$ cat src/rtl/dac_pkg.sv
//------------------------------------------------------------------------------
// Module  : dac_pkg
// Brief   : Shared types and constants for the DAC playback controller.
// Rev     : 1.0 - initial release
//------------------------------------------------------------------------------
`default_nettype none

package dac_pkg;

  typedef enum logic [1:0] {
    ST_IDLE  = 2'd0,
    ST_PRIME = 2'd1,
    ST_RUN   = 2'd2
  } dac_state_e;

  localparam logic [7:0] DAC_IDLE_CODE = 8'h80;
  // Smallest usable rate_div; yields the minimum period of two mclk cycles.
  localparam int         DAC_MIN_DIV   = 1;

endpackage

`default_nettype wire

$ cat src/rtl/dac_sample_fifo.sv
//------------------------------------------------------------------------------
// Module  : dac_sample_fifo
// Brief   : Synchronous sample FIFO, depth 2**ADDR_W, registered occupancy.
// Rev     : 1.0 - initial release
//------------------------------------------------------------------------------
`default_nettype none

module dac_sample_fifo #(
  parameter int ADDR_W = 4,
  parameter int DW     = 8
) (
  input  logic              clk_i,
  input  logic              rst_i,
  input  logic              push_i,
  input  logic [DW-1:0]     wr_data_i,
  input  logic              pop_i,
  output logic [DW-1:0]     rd_data_o,
  output logic              full_o,
  output logic              empty_o,
  output logic [ADDR_W:0]   level_o
);

  localparam int DEPTH = 1 << ADDR_W;

  logic [DW-1:0]     mem_q [DEPTH];
  logic [ADDR_W-1:0] wr_ptr_q, wr_ptr_d;
  logic [ADDR_W-1:0] rd_ptr_q, rd_ptr_d;
  logic [ADDR_W:0]   level_q, level_d;
  logic              w_push, w_pop;

  assign full_o    = (level_q == (ADDR_W+1)'(DEPTH));
  assign empty_o   = (level_q == '0);
  assign level_o   = level_q;
  assign rd_data_o = mem_q[rd_ptr_q];

  // A full FIFO refuses writes even when a pop frees a slot in the same cycle.
  assign w_push = push_i & ~full_o;
  assign w_pop  = pop_i & ~empty_o;

  always_comb begin
    wr_ptr_d = w_push ? wr_ptr_q + ADDR_W'(1) : wr_ptr_q;
    rd_ptr_d = w_pop  ? rd_ptr_q + ADDR_W'(1) : rd_ptr_q;
    level_d  = level_q;
    case ({w_push, w_pop})
      2'b10:   level_d = level_q + (ADDR_W+1)'(1);
      2'b01:   level_d = level_q - (ADDR_W+1)'(1);
      default: level_d = level_q;
    endcase
  end

  always_ff @(posedge clk_i) begin
    if (rst_i) begin
      wr_ptr_q <= '0;
      rd_ptr_q <= '0;
      level_q  <= '0;
    end else begin
      wr_ptr_q <= wr_ptr_d;
      rd_ptr_q <= rd_ptr_d;
      level_q  <= level_d;
    end
  end

  always_ff @(posedge clk_i) begin
    if (w_push) mem_q[wr_ptr_q] <= wr_data_i;
  end

endmodule

`default_nettype wire

$ cat src/rtl/dac_playback_ctrl.sv
//------------------------------------------------------------------------------
// Module  : dac_playback_ctrl
// Brief   : Buffers processor samples and plays them to the DAC at rate_div+1.
//           Optional underrun event counter when DAC_UNDERRUN_CNT_EN is defined.
// Rev     : 1.0 - initial release
//------------------------------------------------------------------------------
`default_nettype none

module dac_playback_ctrl
  import dac_pkg::*;
#(
  parameter int         ADDR_W    = 4,
  parameter int         DIV_W     = 16,
  parameter int         PRIME_LVL = 8,
  parameter logic [7:0] IDLE_CODE = DAC_IDLE_CODE
) (
  input  logic             mclk,
  input  logic             rst,
  input  logic             enable,
  input  logic [DIV_W-1:0] rate_div,
  input  logic [7:0]       wr_data,
  input  logic             wr_valid,
  output logic             wr_ready,
  output logic [ADDR_W:0]  level,
  output logic             running,
  output logic             underrun,
  input  logic             clr_underrun,
  output logic [7:0]       dac_data,
  output logic             dac_clk
`ifdef DAC_UNDERRUN_CNT_EN
  , output logic [15:0]    underrun_cnt
`endif
);

  localparam int              DEPTH       = 1 << ADDR_W;
  localparam int              PRIME_EFF_I = (PRIME_LVL > DEPTH) ? DEPTH : PRIME_LVL;
  localparam logic [ADDR_W:0] PRIME_EFF   = PRIME_EFF_I[ADDR_W:0];

  dac_state_e       state_q, state_d;
  logic [DIV_W-1:0] ph_q, ph_d;
  logic [DIV_W-1:0] lim_q, lim_d;
  logic [7:0]       dac_data_q, dac_data_d;
  logic             dac_clk_q, dac_clk_d;
  logic             underrun_q, underrun_d;
  logic             w_pop, w_urun_evt;
  logic [7:0]       w_head;
  logic             w_full, w_empty;
  logic [ADDR_W:0]  w_level;
  logic [DIV_W-1:0] w_lim_new;
  logic [DIV_W:0]   w_half;

  dac_sample_fifo #(.ADDR_W(ADDR_W), .DW(8)) u_fifo (
    .clk_i     (mclk),
    .rst_i     (rst),
    .push_i    (wr_valid),
    .wr_data_i (wr_data),
    .pop_i     (w_pop),
    .rd_data_o (w_head),
    .full_o    (w_full),
    .empty_o   (w_empty),
    .level_o   (w_level)
  );

  // lim holds P-1; zero divider is promoted to the minimum period.
  assign w_lim_new = (rate_div == '0) ? DIV_W'(DAC_MIN_DIV) : rate_div;
  assign w_half    = ({1'b0, lim_q} + (DIV_W+1)'(1)) >> 1;

  always_comb begin
    state_d    = state_q;
    ph_d       = ph_q;
    lim_d      = lim_q;
    dac_data_d = dac_data_q;
    dac_clk_d  = dac_clk_q;
    underrun_d = underrun_q & ~clr_underrun;
    w_pop      = 1'b0;
    w_urun_evt = 1'b0;
    if (!enable) begin
      state_d    = ST_IDLE;
      ph_d       = '0;
      dac_data_d = IDLE_CODE;
      dac_clk_d  = 1'b0;
    end else begin
      case (state_q)
        ST_IDLE: begin
          state_d    = ST_PRIME;
          ph_d       = '0;
          dac_data_d = IDLE_CODE;
          dac_clk_d  = 1'b0;
        end
        ST_PRIME: begin
          ph_d       = '0;
          dac_data_d = IDLE_CODE;
          dac_clk_d  = 1'b0;
          if ((w_level >= PRIME_EFF) || w_full) begin
            state_d = ST_RUN;
            lim_d   = w_lim_new;
          end
        end
        ST_RUN: begin
          dac_clk_d = (ph_q != '0) && ({1'b0, ph_q} <= w_half);
          if (ph_q == lim_q) begin
            ph_d  = '0;
            lim_d = w_lim_new;
          end else begin
            ph_d = ph_q + DIV_W'(1);
          end
          if (ph_q == '0) begin
            if (!w_empty) begin
              w_pop      = 1'b1;
              dac_data_d = w_head;
            end else begin
              w_urun_evt = 1'b1;
              underrun_d = 1'b1;
            end
          end
        end
        default: state_d = ST_IDLE;
      endcase
    end
  end

  always_ff @(posedge mclk) begin
    if (rst) begin
      state_q    <= ST_IDLE;
      ph_q       <= '0;
      lim_q      <= DIV_W'(DAC_MIN_DIV);
      dac_data_q <= IDLE_CODE;
      dac_clk_q  <= 1'b0;
      underrun_q <= 1'b0;
    end else begin
      state_q    <= state_d;
      ph_q       <= ph_d;
      lim_q      <= lim_d;
      dac_data_q <= dac_data_d;
      dac_clk_q  <= dac_clk_d;
      underrun_q <= underrun_d;
    end
  end

  assign wr_ready = ~w_full;
  assign level    = w_level;
  assign running  = (state_q == ST_RUN);
  assign underrun = underrun_q;
  assign dac_data = dac_data_q;
  assign dac_clk  = dac_clk_q;

`ifdef DAC_UNDERRUN_CNT_EN
  logic [15:0] cnt_q, cnt_d;

  // A new event in the clearing cycle leaves the count at exactly one.
  always_comb begin
    cnt_d = clr_underrun ? 16'd0 : cnt_q;
    if (w_urun_evt) begin
      if (clr_underrun)          cnt_d = 16'd1;
      else if (cnt_q != 16'hFFFF) cnt_d = cnt_q + 16'd1;
    end
  end

  always_ff @(posedge mclk) begin
    if (rst) cnt_q <= '0;
    else     cnt_q <= cnt_d;
  end

  assign underrun_cnt = cnt_q;
`endif

endmodule

`default_nettype wire

$ cat config.mk
export PLATFORM = asap7
export DESIGN_NAME = dac_playback_ctrl
export DESIGN_NICKNAME = d
export VERILOG_FILES = /design/src/rtl/dac_pkg.sv /design/src/rtl/dac_sample_fifo.sv /design/src/rtl/dac_playback_ctrl.sv
export SDC_FILE = /design/constraint.sdc
export NUM_CORES = 1
export LEC_CHECK = 0
export BUFFER_PORTS_ARGS = -buffer_cell BUFx2_ASAP7_75t_R
export CAP_MARGIN = 20
export CORE_MARGIN = 2
export CORE_UTILIZATION = 31
export CORNER = TC
export DETAILED_ROUTE_END_ITERATION = 7
export SLEW_MARGIN = 25
export SYNTH_ARGS = -nofsm -noshare
export SYNTH_HDL_FRONTEND = slang
export SYNTH_SLANG_ARGS = --single-unit
$ cat constraint.sdc
# times in ps, capacitances in fF
create_clock -name mclk -period 640 [get_ports mclk]
set_clock_uncertainty 15 [all_clocks]
set_input_delay 128 -clock mclk [delete_from_list [all_inputs] [get_ports mclk]]
set_output_delay 128 -clock mclk [all_outputs]
set_load 5 [all_outputs]
# [After elaboration in Yosys (flattened, before gate mapping)]
# Memory sizes are Yosys's and may differ from the RTL's. A register that Yosys moved wholly into a read port is not among the register bits.
# Cells that the tools add are included.
[word_totals] ramBits=128 in_bits=29 wordCells=76 output_inout_bits=17 reg_bits=57 n_memories=1
[op_classes] reduce_logical=15 addsub=6 eq_ne=10 muxes=25 bitwise=8 n_lt_le_gt_ge=2
[mem_list] memory="u_fifo.mem_q" words=16 width=8 read_ports=1 rd_ports_with_merged_regs=1 write_ports=1 line_no="dac_sample_fifo.sv:25" text="logic [DW-1:0] mem_q [DEPTH];"
[op_table] cell="16-bit two-way mux" count=4
[op_table] cell="16-bit case mux with 2 select lines" count=2
[op_table] cell="16-bit logical NOT" count=2
[op_table] cell="16-bit by 1-bit adder with 17-bit output, second input constant" count=1
[op_table] cell="16-bit by 1-bit adder with 16-bit output, second input constant" count=1
[op_table] cell="16-bit equality test" count=1
[op_table] cell="16-bit less-or-equal comparator" count=1
[op_table] cell="8-bit two-way mux" count=2
[op_table] cell="8-bit case mux with 2 select lines" count=1
[op_table] cell="16-bit nonzero test" count=1
[op_table] cell="1-bit two-way mux" count=10
[op_table] cell="5-bit case mux with 2 select lines" count=1
[op_table] cell="4-bit by 1-bit adder with 4-bit output, second input constant" count=2
[op_table] cell="4-bit two-way mux" count=2
[op_table] cell="2-bit case mux with 3 select lines" count=1
[op_table] cell="2-bit nonzero test" count=3
[op_table] cell="5-bit by 1-bit adder with 5-bit output, second input constant" count=1
[op_table] cell="5-bit equality test, second input constant" count=1
[op_table] cell="5-bit by 4-bit greater-or-equal comparator with 1-bit output, second input constant" count=1
[op_table] cell="5-bit logical NOT" count=1
[op_table] cell="1-bit NOT" count=5
[op_table] cell="5-bit by 1-bit subtractor with 5-bit output, second input constant" count=1
[op_table] cell="2-bit by 1-bit equality test with 1-bit output, second input constant" count=2
[op_table] cell="2-bit equality test, second input constant" count=2
[op_table] cell="other kinds (12)" count=17

# [Longest topological paths before layout]
# Gate-level depths: netlist (run 1).
[logic_depth] word_depth=8 ltp_mapped=13 ltp_nobuf=12

# [Hierarchy]
# From an unflattened synthesis (run 1), not the netlist that was laid out.
[unflattened] cells_unflattened=1169 area_unflattened_um2=145.887
[modules_own_cells] mod="dac_sample_fifo" cells_each=803 instances=1 area_each_um2=101.346 seq_area_each_um2=42.282
[modules_own_cells] mod="dac_playback_ctrl" cells_each=366 instances=1 area_each_um2=44.542 seq_area_each_um2=12.830

# [Worst setup path before layout (run 1)]
# OpenSTA, ideal clock, no wires.
[synth_path] path_type="reg-to-reg" start="register ph_q[10]" end="register u_fifo.level_q[3] (netlist: u_fifo.level_o[3])" required_ps=607.8 arrival_time_ps=438.4 slack_ps=169.4 stages_incl_launch_ff=14 setup_ps=17.2 path_buffers=1 synth_period_minus_slack_ps=470.6 path_cell_list="DFFHQNx1 BUFx2 AND4x1 AND5x1 AND3x1 AND3x1 AND3x1 FAx1 INVx1 FAx1 AND4x1 AO21x1 XNOR2x2 AND2x2"
[synth_between] elab_chain_cells=7 elab_cells_between_ends=9 cone_classes="2 x eq/ne; 4 x mux; 1 x bitwise; 2 x reduce/logical"
[synth_rtl] element="from (decl)" line_no="dac_playback_ctrl.sv:40" text="logic [DIV_W-1:0] ph_q, ph_d;"
[synth_rtl] element="from (signal assigned)" line_no="dac_playback_ctrl.sv:132" text="ph_q <= ph_d;"
[synth_rtl] element="16-bit logical NOT (*)" line_no="dac_playback_ctrl.sv:107" text="if (ph_q == '0) begin"
[synth_rtl] element="1-bit two-way mux (*)" line_no="dac_playback_ctrl.sv:107"
[synth_rtl] element="1-bit two-way mux (*)" line_no="dac_playback_ctrl.sv:83" text="case (state_q)"
[synth_rtl] element="1-bit two-way mux (*)" line_no="dac_playback_ctrl.sv:77" text="if (!enable) begin"
[synth_rtl] element="1-bit AND (*)" line_no="dac_sample_fifo.sv:38" text="assign w_pop = pop_i & ~empty_o;"
[synth_rtl] element="2-bit by 1-bit equality test with 1-bit output / 2-bit equality test (equally long branches)" line_no="dac_sample_fifo.sv:44" text="case ({w_push, w_pop})"
[synth_rtl] element="5-bit case mux with 2 select lines / 2-bit nonzero test (equally long branches)"
[synth_rtl] element="to (signal assigned)" line_no="dac_sample_fifo.sv:59" text="level_q <= level_d;"
[synth_rtl] element="to (decl)" line_no="dac_sample_fifo.sv:28" text="logic [ADDR_W:0] level_q, level_d;"
# Mark *: on every way between the ends. The rest lies on a longest branch, timed or not.
# A chain may end at the register's enable or synchronous reset.

# [Final worst setup path (run 1)]
[layout_path] start="register ph_q[5]" end="register u_fifo.level_q[3] (netlist: u_fifo.level_o[3])"
# The elaborated chain is that of the path after synthesis.

==> results.py, run 1 <==
metrics = {
    "clocking": {
        "clockRootBuffer": "BUFx8",
        "clockBufferDepth": 2,
        "clkTransAtPathRegs_ps": 15,
        "postCtsSetupBuffers": 0,
        "post_cts_resized": 0,
        "cts_tree": "built",
        "numCtsBuffers": 17,
        "clk_latency_ps": 89,
        "cts_sinks": 189,
        "postCtsHoldBufs": 0,
        "h-tree-depth": 4,
    },
    "floorplan": {
        "core-area_um2": 458,
        "die_area_um2": 653,
        "fp-row-count": 79,
        "fp.dieH_um": 25.6,
        "start_util_pct": 31.4,
        "die_x_um": 25.6,
        "io_pins": 46,
    },
    "timing": {
        "setup_tns_ps": 0,
        "fmaxAchievable_mhz": 1910,
        "rsz0062_at_grt": "false",
        "hold_viol_final": 0,
        "fin_hold_ws_ps": 52.2,
        "slew_headroom_pct": 46.9,
        "slew_violations": 0,
        "period_needed_ps": 523,
        "setup_violations": 0,
        "post-route-period-util_pct": 81.8,
        "worstMarginPinSlew_ps": 170,
    },
    "critical_path": {
        "worst_ep_required_time_ps": 687,
        "cp_max_fo": 10,
        "endpoint_kind": "flop",
        "r2r_setup_slack_ps": 117,
        "crit_type": "reg2reg",
        "r2r-start": "ph_q[5]",
        "worst_r2r_path_depth": 12,
        "cp-start-kind": "flop",
        "timing.rr.end": "u_fifo.level_o[3]",
        "cp.arrival_ps": 570,
    },
    "final_layout": {
        "fin_util_pct": 33.7,
        "drive_gt1_share_pct": 24.3,
        "fill_cells": 2105,
        "fin_nets": 1195,
        "syn_to_final_growth_pct": 7.33,
        "antennaDiodeCount": 0,
    },
    "synthesis": {
        "yosysWarnings": 1,
        "synth.distinct_cells": 38,
        "synth_ff_type": "DFFHQNx1",
        "synth.avg_cell_area_um2": 0.122,
        "syn_nets": 1214,
        "synthCells": 1183,
        "ys_ff_latch": 189,
        "seq_area_frac_synth_pct": 38.3,
        "synth_most_common_cell": "DFFHQNx1",
        "async_flop_share_pct": 0,
        "synth_area_leaders": "DFFHQNx1 (38%), AO21x1 (9.1%), NOR2x1 (9.0%)",
        "synth_top_area_share_pct": 38.3,
        "synth_commonest_cells": "DFFHQNx1 (189), AO21x1 (150), NOR2x1 (148)",
        "synth_largest_area_cell": "DFFHQNx1",
        "synthesis.area_um2": 144,
    },
    "placement": {
        "place_congestion": 0.548,
        "port_buffers": 45,
        "hpwlAfterDp_um": 2010,
    },
    "routing": {
        "drt-initial-drc-count": 221,
        "via_count": 9657,
        "drt-pass1-iter-count": 4,
        "drc": 0,
        "ant_nets": 0,
        "routed_wl_um": 2950,
        "viasPerCell": 7.23,
        "routedWlPerCell_um": 2.21,
    },
    "min_path": {
        "min_path_type": "in2reg",
        "min_to": "lim_q[0]",
        "hold_depth": 2,
        "hold_start": "rst",
    },
    "grt": {
        "grt_max_degree": 61,
        "grt_pass1_vias": 8588,
        "grt_use_total_pct": 5.55,
        "grt_pass1_wl_um": 4580,
        "overflow": 0,
    },
    "run_status": {
        "status": "finished, final reports clean",
    },
    "power_and_ir_drop": {
        "total_power_w": 0.00101,
        "ir_drop_v": 0.00347,
        "powerDensity_nw_per_um2": 6540,
        "p_leak_nw": 148,
    },
    "run": {
        "max_cap_violations": 0,
    },
}
-- per-stage QoR --
step                setup slack, ps  instance area (um2)  std cells
floorplan                       169                  144       1183
global placement                136                  146       1303
detailed placement              131                  146       1303
CTS                             129                  155       1335
global route                   95.8                  155       1335
finish                          117                  155       1335
-- flip-flops by register name (all words and copies together) (netlist names), named ones only --
| register | flops |
|---|---|
| u_fifo.mem_q | 128 |
| lim_q | 16 |
| ph_q | 16 |
| dac_data | 8 |
| u_fifo.level_o | 5 |
| u_fifo.rd_ptr_q | 4 |
| u_fifo.wr_ptr_q | 4 |
| state_q | 2 |
| dac_clk | 1 |
| underrun | 1 |
-- metal layers --
metal	wire length, um	global-route usage [%]
M7	0	0
M6	0	0
M5	76	1.70
M4	169	1.48
M3	1400	10.6
M2	1310	13.3
-- worst max path at each step --
| stage | start | endpoint | cells after the start |
|---|---|---|---|
| after floorplan | ph_q[10] | u_fifo.level_o[3] | 13 |
| after global placement | ph_q[5] | u_fifo.level_o[3] | 12 |
| after detailed placement | ph_q[10] | u_fifo.level_o[3] | 12 |
| after CTS | ph_q[10] | u_fifo.level_o[3] | 12 |
| after global routing | ph_q[10] | u_fifo.level_o[3] | 12 |
| final | ph_q[5] | u_fifo.level_o[3] | 12 |
-- worst max-delay path, stage by stage (launching register included) --
cell      delay, ps
DFFHQNx1         86
AND4x1           42
AND5x1           42
AND3x1           33
AND3x1           53
AND3x1           49
FAx1             33
INVx1            21
FAx1             26
AND4x1           24
AO21x1           23
XNOR2x2          28
AND2x2           19
-- cells in the final DEF, fill, tap and decap left out, types with 14 or more instances in the layout --
master and n:
AND2x2 32, AND3x1 45, AND4x1 18, AO21x1 150, BUFx16f 16, BUFx2 46, DFFHQNx1 188, INVx1 119
NAND2x1 105, NOR2x1 148, OA211x2 85, OA21x2 32, OR3x1 55, OR4x1 19, XNOR2x2 14, XOR2x2 18
-- cell families (layout without fill, tap and decap cells) --
logic type      Yosys count  after routing  synth area share, %
compound gates          298            298                 21.1
xor+xnor                 33             33                 3.68
fa+ha+maj                 3              3                0.374
buf+inv                 209            203                 8.33
flops                   189            189                 38.3
simple gates            451            451                 28.2
-- cell type report --
cell class | count | area, um2 | area share (%)
sequential | 189 | 55.1 | 35.7
tap | 158 | 4.61 | 2.98
clock inverter | 8 | 1.78 | 1.15
clock buffer | 24 | 6.98 | 4.52
multi-input combinational | 785 | 77.0 | 49.8
timing repair buffer | 52 | 3.95 | 2.56
inverter | 119 | 5.21 | 3.37
-- where the power goes --
group / total [W] / internal, W / leakage (nW) / switching [W]
Sequential: 0.000460 / 0.000425 / 41.4 / 0.0000350
Clock: 0.000397 / 0.000241 / 12.2 / 0.000156
Combinational: 0.000154 / 0.0000904 / 94.3 / 0.0000633
Note: power is estimated with default switching activity, not from simulation.
==> inputs of run 2 (changes only) <==
- clock period: 640 -> 455 ps (I/O delays scaled with it)
==> results.py, run 2 (synthesized netlist as in run 1, its figures left out) <==
metrics = {
    "clocking": {
        "post_cts_resized": 0,
        "cts_tree": "built",
        "clk_latency_ps": 89,
        "clockRootBuffer": "BUFx8",
        "postCtsSetupBuffers": 0,
        "postCtsHoldBufs": 0,
        "clkTransAtPathRegs_ps": 15,
        "cts_sinks": 189,
        "clockBufferDepth": 2,
        "numCtsBuffers": 17,
        "h-tree-depth": 4,
    },
    "timing": {
        "period_needed_ps": 431,
        "setup_violations": 0,
        "post-route-period-util_pct": 94.6,
        "worstMarginPinSlew_ps": 182,
        "fin_hold_ws_ps": 28.2,
        "fmaxAchievable_mhz": 2320,
        "slew_headroom_pct": 43.1,
        "setup_tns_ps": 0,
        "slew_violations": 0,
        "rsz0062_at_grt": "false",
        "hold_viol_final": 0,
    },
    "floorplan": {
        "core-area_um2": 458,
        "io_pins": 46,
        "die_x_um": 25.6,
        "start_util_pct": 31.4,
        "fp.dieH_um": 25.6,
        "die_area_um2": 653,
        "fp-row-count": 79,
    },
    "grt": {
        "grt_pass1_vias": 8925,
        "grt_pass1_wl_um": 4690,
        "overflow": 0,
        "grt_max_degree": 39,
        "grt_use_total_pct": 5.62,
    },
    "final_layout": {
        "antennaDiodeCount": 0,
        "syn_to_final_growth_pct": 9.39,
        "mostFrequentLayoutCells": "DFFHQNx1 (188), AO21x1 (150), NOR2x1 (148), INVx1 (119), NAND2x1 (105)",
        "largest_reg_flops": 128,
        "fin_nets": 1226,
        "layout_commonest_cell": "DFFHQNx1",
        "regMostFlops": "u_fifo.mem_q",
        "drive_gt1_share_pct": 26.4,
        "top_regs": "u_fifo.mem_q x128, lim_q x16, ph_q x16",
    },
    "placement": {
        "place_congestion": 0.552,
        "hpwlAfterDp_um": 2070,
        "port_buffers": 45,
    },
    "power_and_ir_drop": {
        "p_clk_share_pct": 38.4,
        "powerDensity_nw_per_um2": 8910,
        "netSwitchingPower_w": 0.000376,
        "p_leak_nw": 154,
        "pwr-share-seq_pct": 46.0,
        "pwr-share-comb_pct": 15.6,
        "p_sw_share_pct": 26.8,
        "ir_drop_v": 0.00334,
        "p_int_w": 0.00103,
    },
    "critical_path": {
        "worst_ep_required_time_ps": 503,
        "crit_type": "reg2reg",
        "endpoint_kind": "flop",
        "cp-start-kind": "flop",
        "cp_max_fo": 3,
        "cp.arrival_ps": 478,
    },
    "routing": {
        "drt-pass1-iter-count": 4,
        "via_count": 9799,
        "routed_wl_um": 3020,
        "viasPerCell": 7.17,
        "routedWlPerCell_um": 2.21,
        "ant_nets": 0,
        "drt-initial-drc-count": 219,
        "drc": 0,
    },
    "run_status": {
        "status": "finished, final reports clean",
    },
    "run": {
        "max_cap_violations": 0,
    },
    "min_path": {
        "min_path_type": "in2reg",
    },
}
## run 2: cell count changes in the layout (fill, tap and decap cells not counted), sizes merged
cell	change
BUF	+26
CKINVDC	+3
INV	+2
## run 2: layer usage
layer  routed length, um  global-route usage, %  part of all wire [%]
M7                     0                      0                     0
M6                     0                      0                     0
M5                    65                   1.36                   2.2
M4                   191                   1.39                   6.3
M3                  1430                   11.1                    48
M2                  1330                   13.5                    44
## run 2: final cells by class
| cell class | instances | area, um2 |
|---|---|---|
| clock inverter | 13 | 2.93 |
| fill | 2114 | 301 |
| inverter | 119 | 5.21 |
| timing repair buffer | 83 | 6.78 |
| multi-input combinational | 785 | 77.0 |
| tap | 158 | 4.61 |
| clock buffer | 19 | 5.95 |
| sequential | 189 | 55.1 |
## run 2: critical path: stages, from the launching register on
cell and delay, ps:
DFFHQNx1 54, AND4x1 32, AND5x1 41, AND3x1 33, AND3x2 32, AND3x2 36
FAx1 28, INVx1 21, FAx1 26, AND4x1 24, AO21x1 23, XNOR2x2 28
AND2x2 19
## run 2: worst paths after layout
kind	startpoint	end	slack, ps	cells past startpoint
setup / recovery	ph_q[10]	u_fifo.level_o[3]	24	12
hold / removal	clr_underrun	underrun	28	3
setup reg to reg	ph_q[10]	u_fifo.level_o[3]	24	12
hold reg to reg	u_fifo.rd_ptr_q[3]	flop	40	2
## run 2: metrics by stage
stage | util (%) | instance area [um2] | total power, W | cells | setup WS, ps
6_report | 34.4 | 158 | 0.00140 | 1366 | 24.4
5_1_grt | 34.4 | 158 | 0.00144 | 1366 | 9.55
4_1_cts | 34.4 | 158 | 0.00141 | 1366 | 25.7
3_5_place_dp | 32.4 | 149 | 0.000879 | 1334 | 29.9
3_3_place_gp | 32.4 | 149 | 0.000879 | 1334 | 30.8
2_1_floorplan | - | 144 | 0.000855 | 1183 | 0.102
## run 2: power by group through the flow
stage | clock network, W | logic, W | registers, W
CTS | 0.000546 | 0.000220 | 0.000646
finish | 0.000540 | 0.000219 | 0.000645
global placement | 0 | 0.000217 | 0.000661
floorplan | 0 | 0.000199 | 0.000656
detailed placement | 0 | 0.000218 | 0.000661
global route | 0.000561 | 0.000232 | 0.000649
==> inputs of run 3 (changes only) <==
- CORE_ASPECT_RATIO: default -> 0.8
- CORE_MARGIN: 2 -> 1.5
==> results.py, run 3 (synthesized netlist as in run 1, its figures left out) <==
metrics = {
    "run_status": {
        "status": "finished, final reports clean",
    },
    "timing": {
        "fmaxAchievable_mhz": 2330,
        "slew_headroom_pct": 46.5,
        "rsz0062_at_grt": "false",
        "setup_violations": 0,
        "slew_violations": 0,
        "worstMarginPinSlew_ps": 171,
        "post-route-period-util_pct": 94.3,
        "hold_viol_final": 0,
        "period_needed_ps": 429,
        "setup_tns_ps": 0,
    },
    "clocking": {
        "numCtsBuffers": 17,
        "postCtsHoldBufs": 0,
        "post_cts_resized": 0,
        "clkTransAtPathRegs_ps": 15,
        "clockBufferDepth": 2,
        "h-tree-depth": 4,
        "clk_latency_ps": 86,
        "cts_tree": "built",
        "clockRootBuffer": "BUFx8",
        "postCtsSetupBuffers": 0,
        "cts_sinks": 189,
    },
    "critical_path": {
        "cp.arrival_ps": 477,
        "crit_type": "reg2reg",
        "cp-start-kind": "flop",
        "worst_ep_required_time_ps": 503,
        "endpoint_kind": "flop",
        "cp_max_fo": 3,
    },
    "placement": {
        "port_buffers": 45,
        "dp.cells": 1313,
        "hpwlAfterDp_um": 2040,
        "placed_area_um2": 148,
        "place_congestion": 0.546,
    },
    "routing": {
        "via_count": 9850,
        "routed_wl_um": 2970,
        "ant_nets": 0,
        "viasPerCell": 7.33,
        "routedWlPerCell_um": 2.21,
        "drc": 0,
        "drt-initial-drc-count": 240,
        "drt-pass1-iter-count": 4,
    },
    "grt": {
        "grt_max_degree": 76,
        "grt_pass1_wl_um": 4560,
        "grt_use_total_pct": 5.87,
        "grt_pass1_vias": 8587,
        "overflow": 0,
    },
    "final_layout": {
        "layout_commonest_cell": "DFFHQNx1",
        "antennaDiodeCount": 0,
        "top_regs": "u_fifo.mem_q x128, lim_q x16, ph_q x16",
        "mostFrequentLayoutCells": "DFFHQNx1 (188), AO21x1 (150), NOR2x1 (148), INVx1 (119), NAND2x1 (105)",
        "regMostFlops": "u_fifo.mem_q",
        "fin_nets": 1223,
        "drive_gt1_share_pct": 26.1,
        "syn_to_final_growth_pct": 8.65,
        "stdcell_count": 1343,
        "finish.instance_area_um2": 157,
        "largest_reg_flops": 128,
    },
    "floorplan": {
        "die_x_um": 27.1,
        "io_pins": 46,
        "core-area_um2": 455,
        "fp-row-count": 70,
        "die_area_um2": 604,
        "fp.dieH_um": 22.3,
        "start_util_pct": 31.7,
    },
    "min_path": {
        "min_path_type": "in2reg",
    },
    "run": {
        "max_cap_violations": 0,
    },
    "power_and_ir_drop": {
        "p_leak_nw": 154,
        "ir_drop_v": 0.00439,
        "powerDensity_nw_per_um2": 9040,
        "total_power_w": 0.00142,
    },
}
run 3: worst max-delay path, cell delays in order (launching register included):
cell	delay [ps]
DFFHQNx1	55
AND4x1	32
AND5x1	41
AND3x1	33
AND3x2	32
AND3x2	36
FAx1	28
INVx1	22
FAx1	26
AND4x1	23
AO21x1	22
XNOR2x2	28
AND2x2	19
run 3: per-stage QoR:
step           worst slack [ps]  hold WS (ps)  utilization [%]
2_1_floorplan             0.102          50.4                -
3_3_place_gp               29.3          52.5             32.5
3_5_place_dp               26.5          53.4             32.5
4_1_cts                    26.8          22.9             34.4
5_1_grt                    15.8          20.4             34.4
6_report                   26.0          21.8             34.4
run 3: routing by layer:
metal  up-vias  track usage (%)  routed length [um]
M2        5412             15.2                1370
M7           -                0                   0
M4          61             1.45                 209
M3         395             10.5                1320
M6           0                0                   0
M1        3982                -                   -
M5           0             1.58                  70
run 3: power breakdown:
group          internal, W  switching (W)
clock             0.000330       0.000218
combinational     0.000128      0.0000931
sequential        0.000598      0.0000475
total              0.00106       0.000359
run 3: path summary, 6_finish.rpt:
path	from	to	slack [ps]	cells past startpoint
setup reg to reg	ph_q[11]	u_fifo.level_o[3]	26	12
setup / recovery	ph_q[11]	u_fifo.level_o[3]	26	12
hold / removal	rst	lim_q[0]	22	2
hold reg to reg	u_fifo.rd_ptr_q[3]	flop	54	2
run 3: cell type report:
class,instances,area (um2)
multi-input cells,785,77.0
repair buffers,80,6.58
clock inverters,9,1.85
well taps,140,4.08
inverters,119,5.21
clock buffers,21,6.69
fillers,2074,299
flip-flops and latches,189,55.1
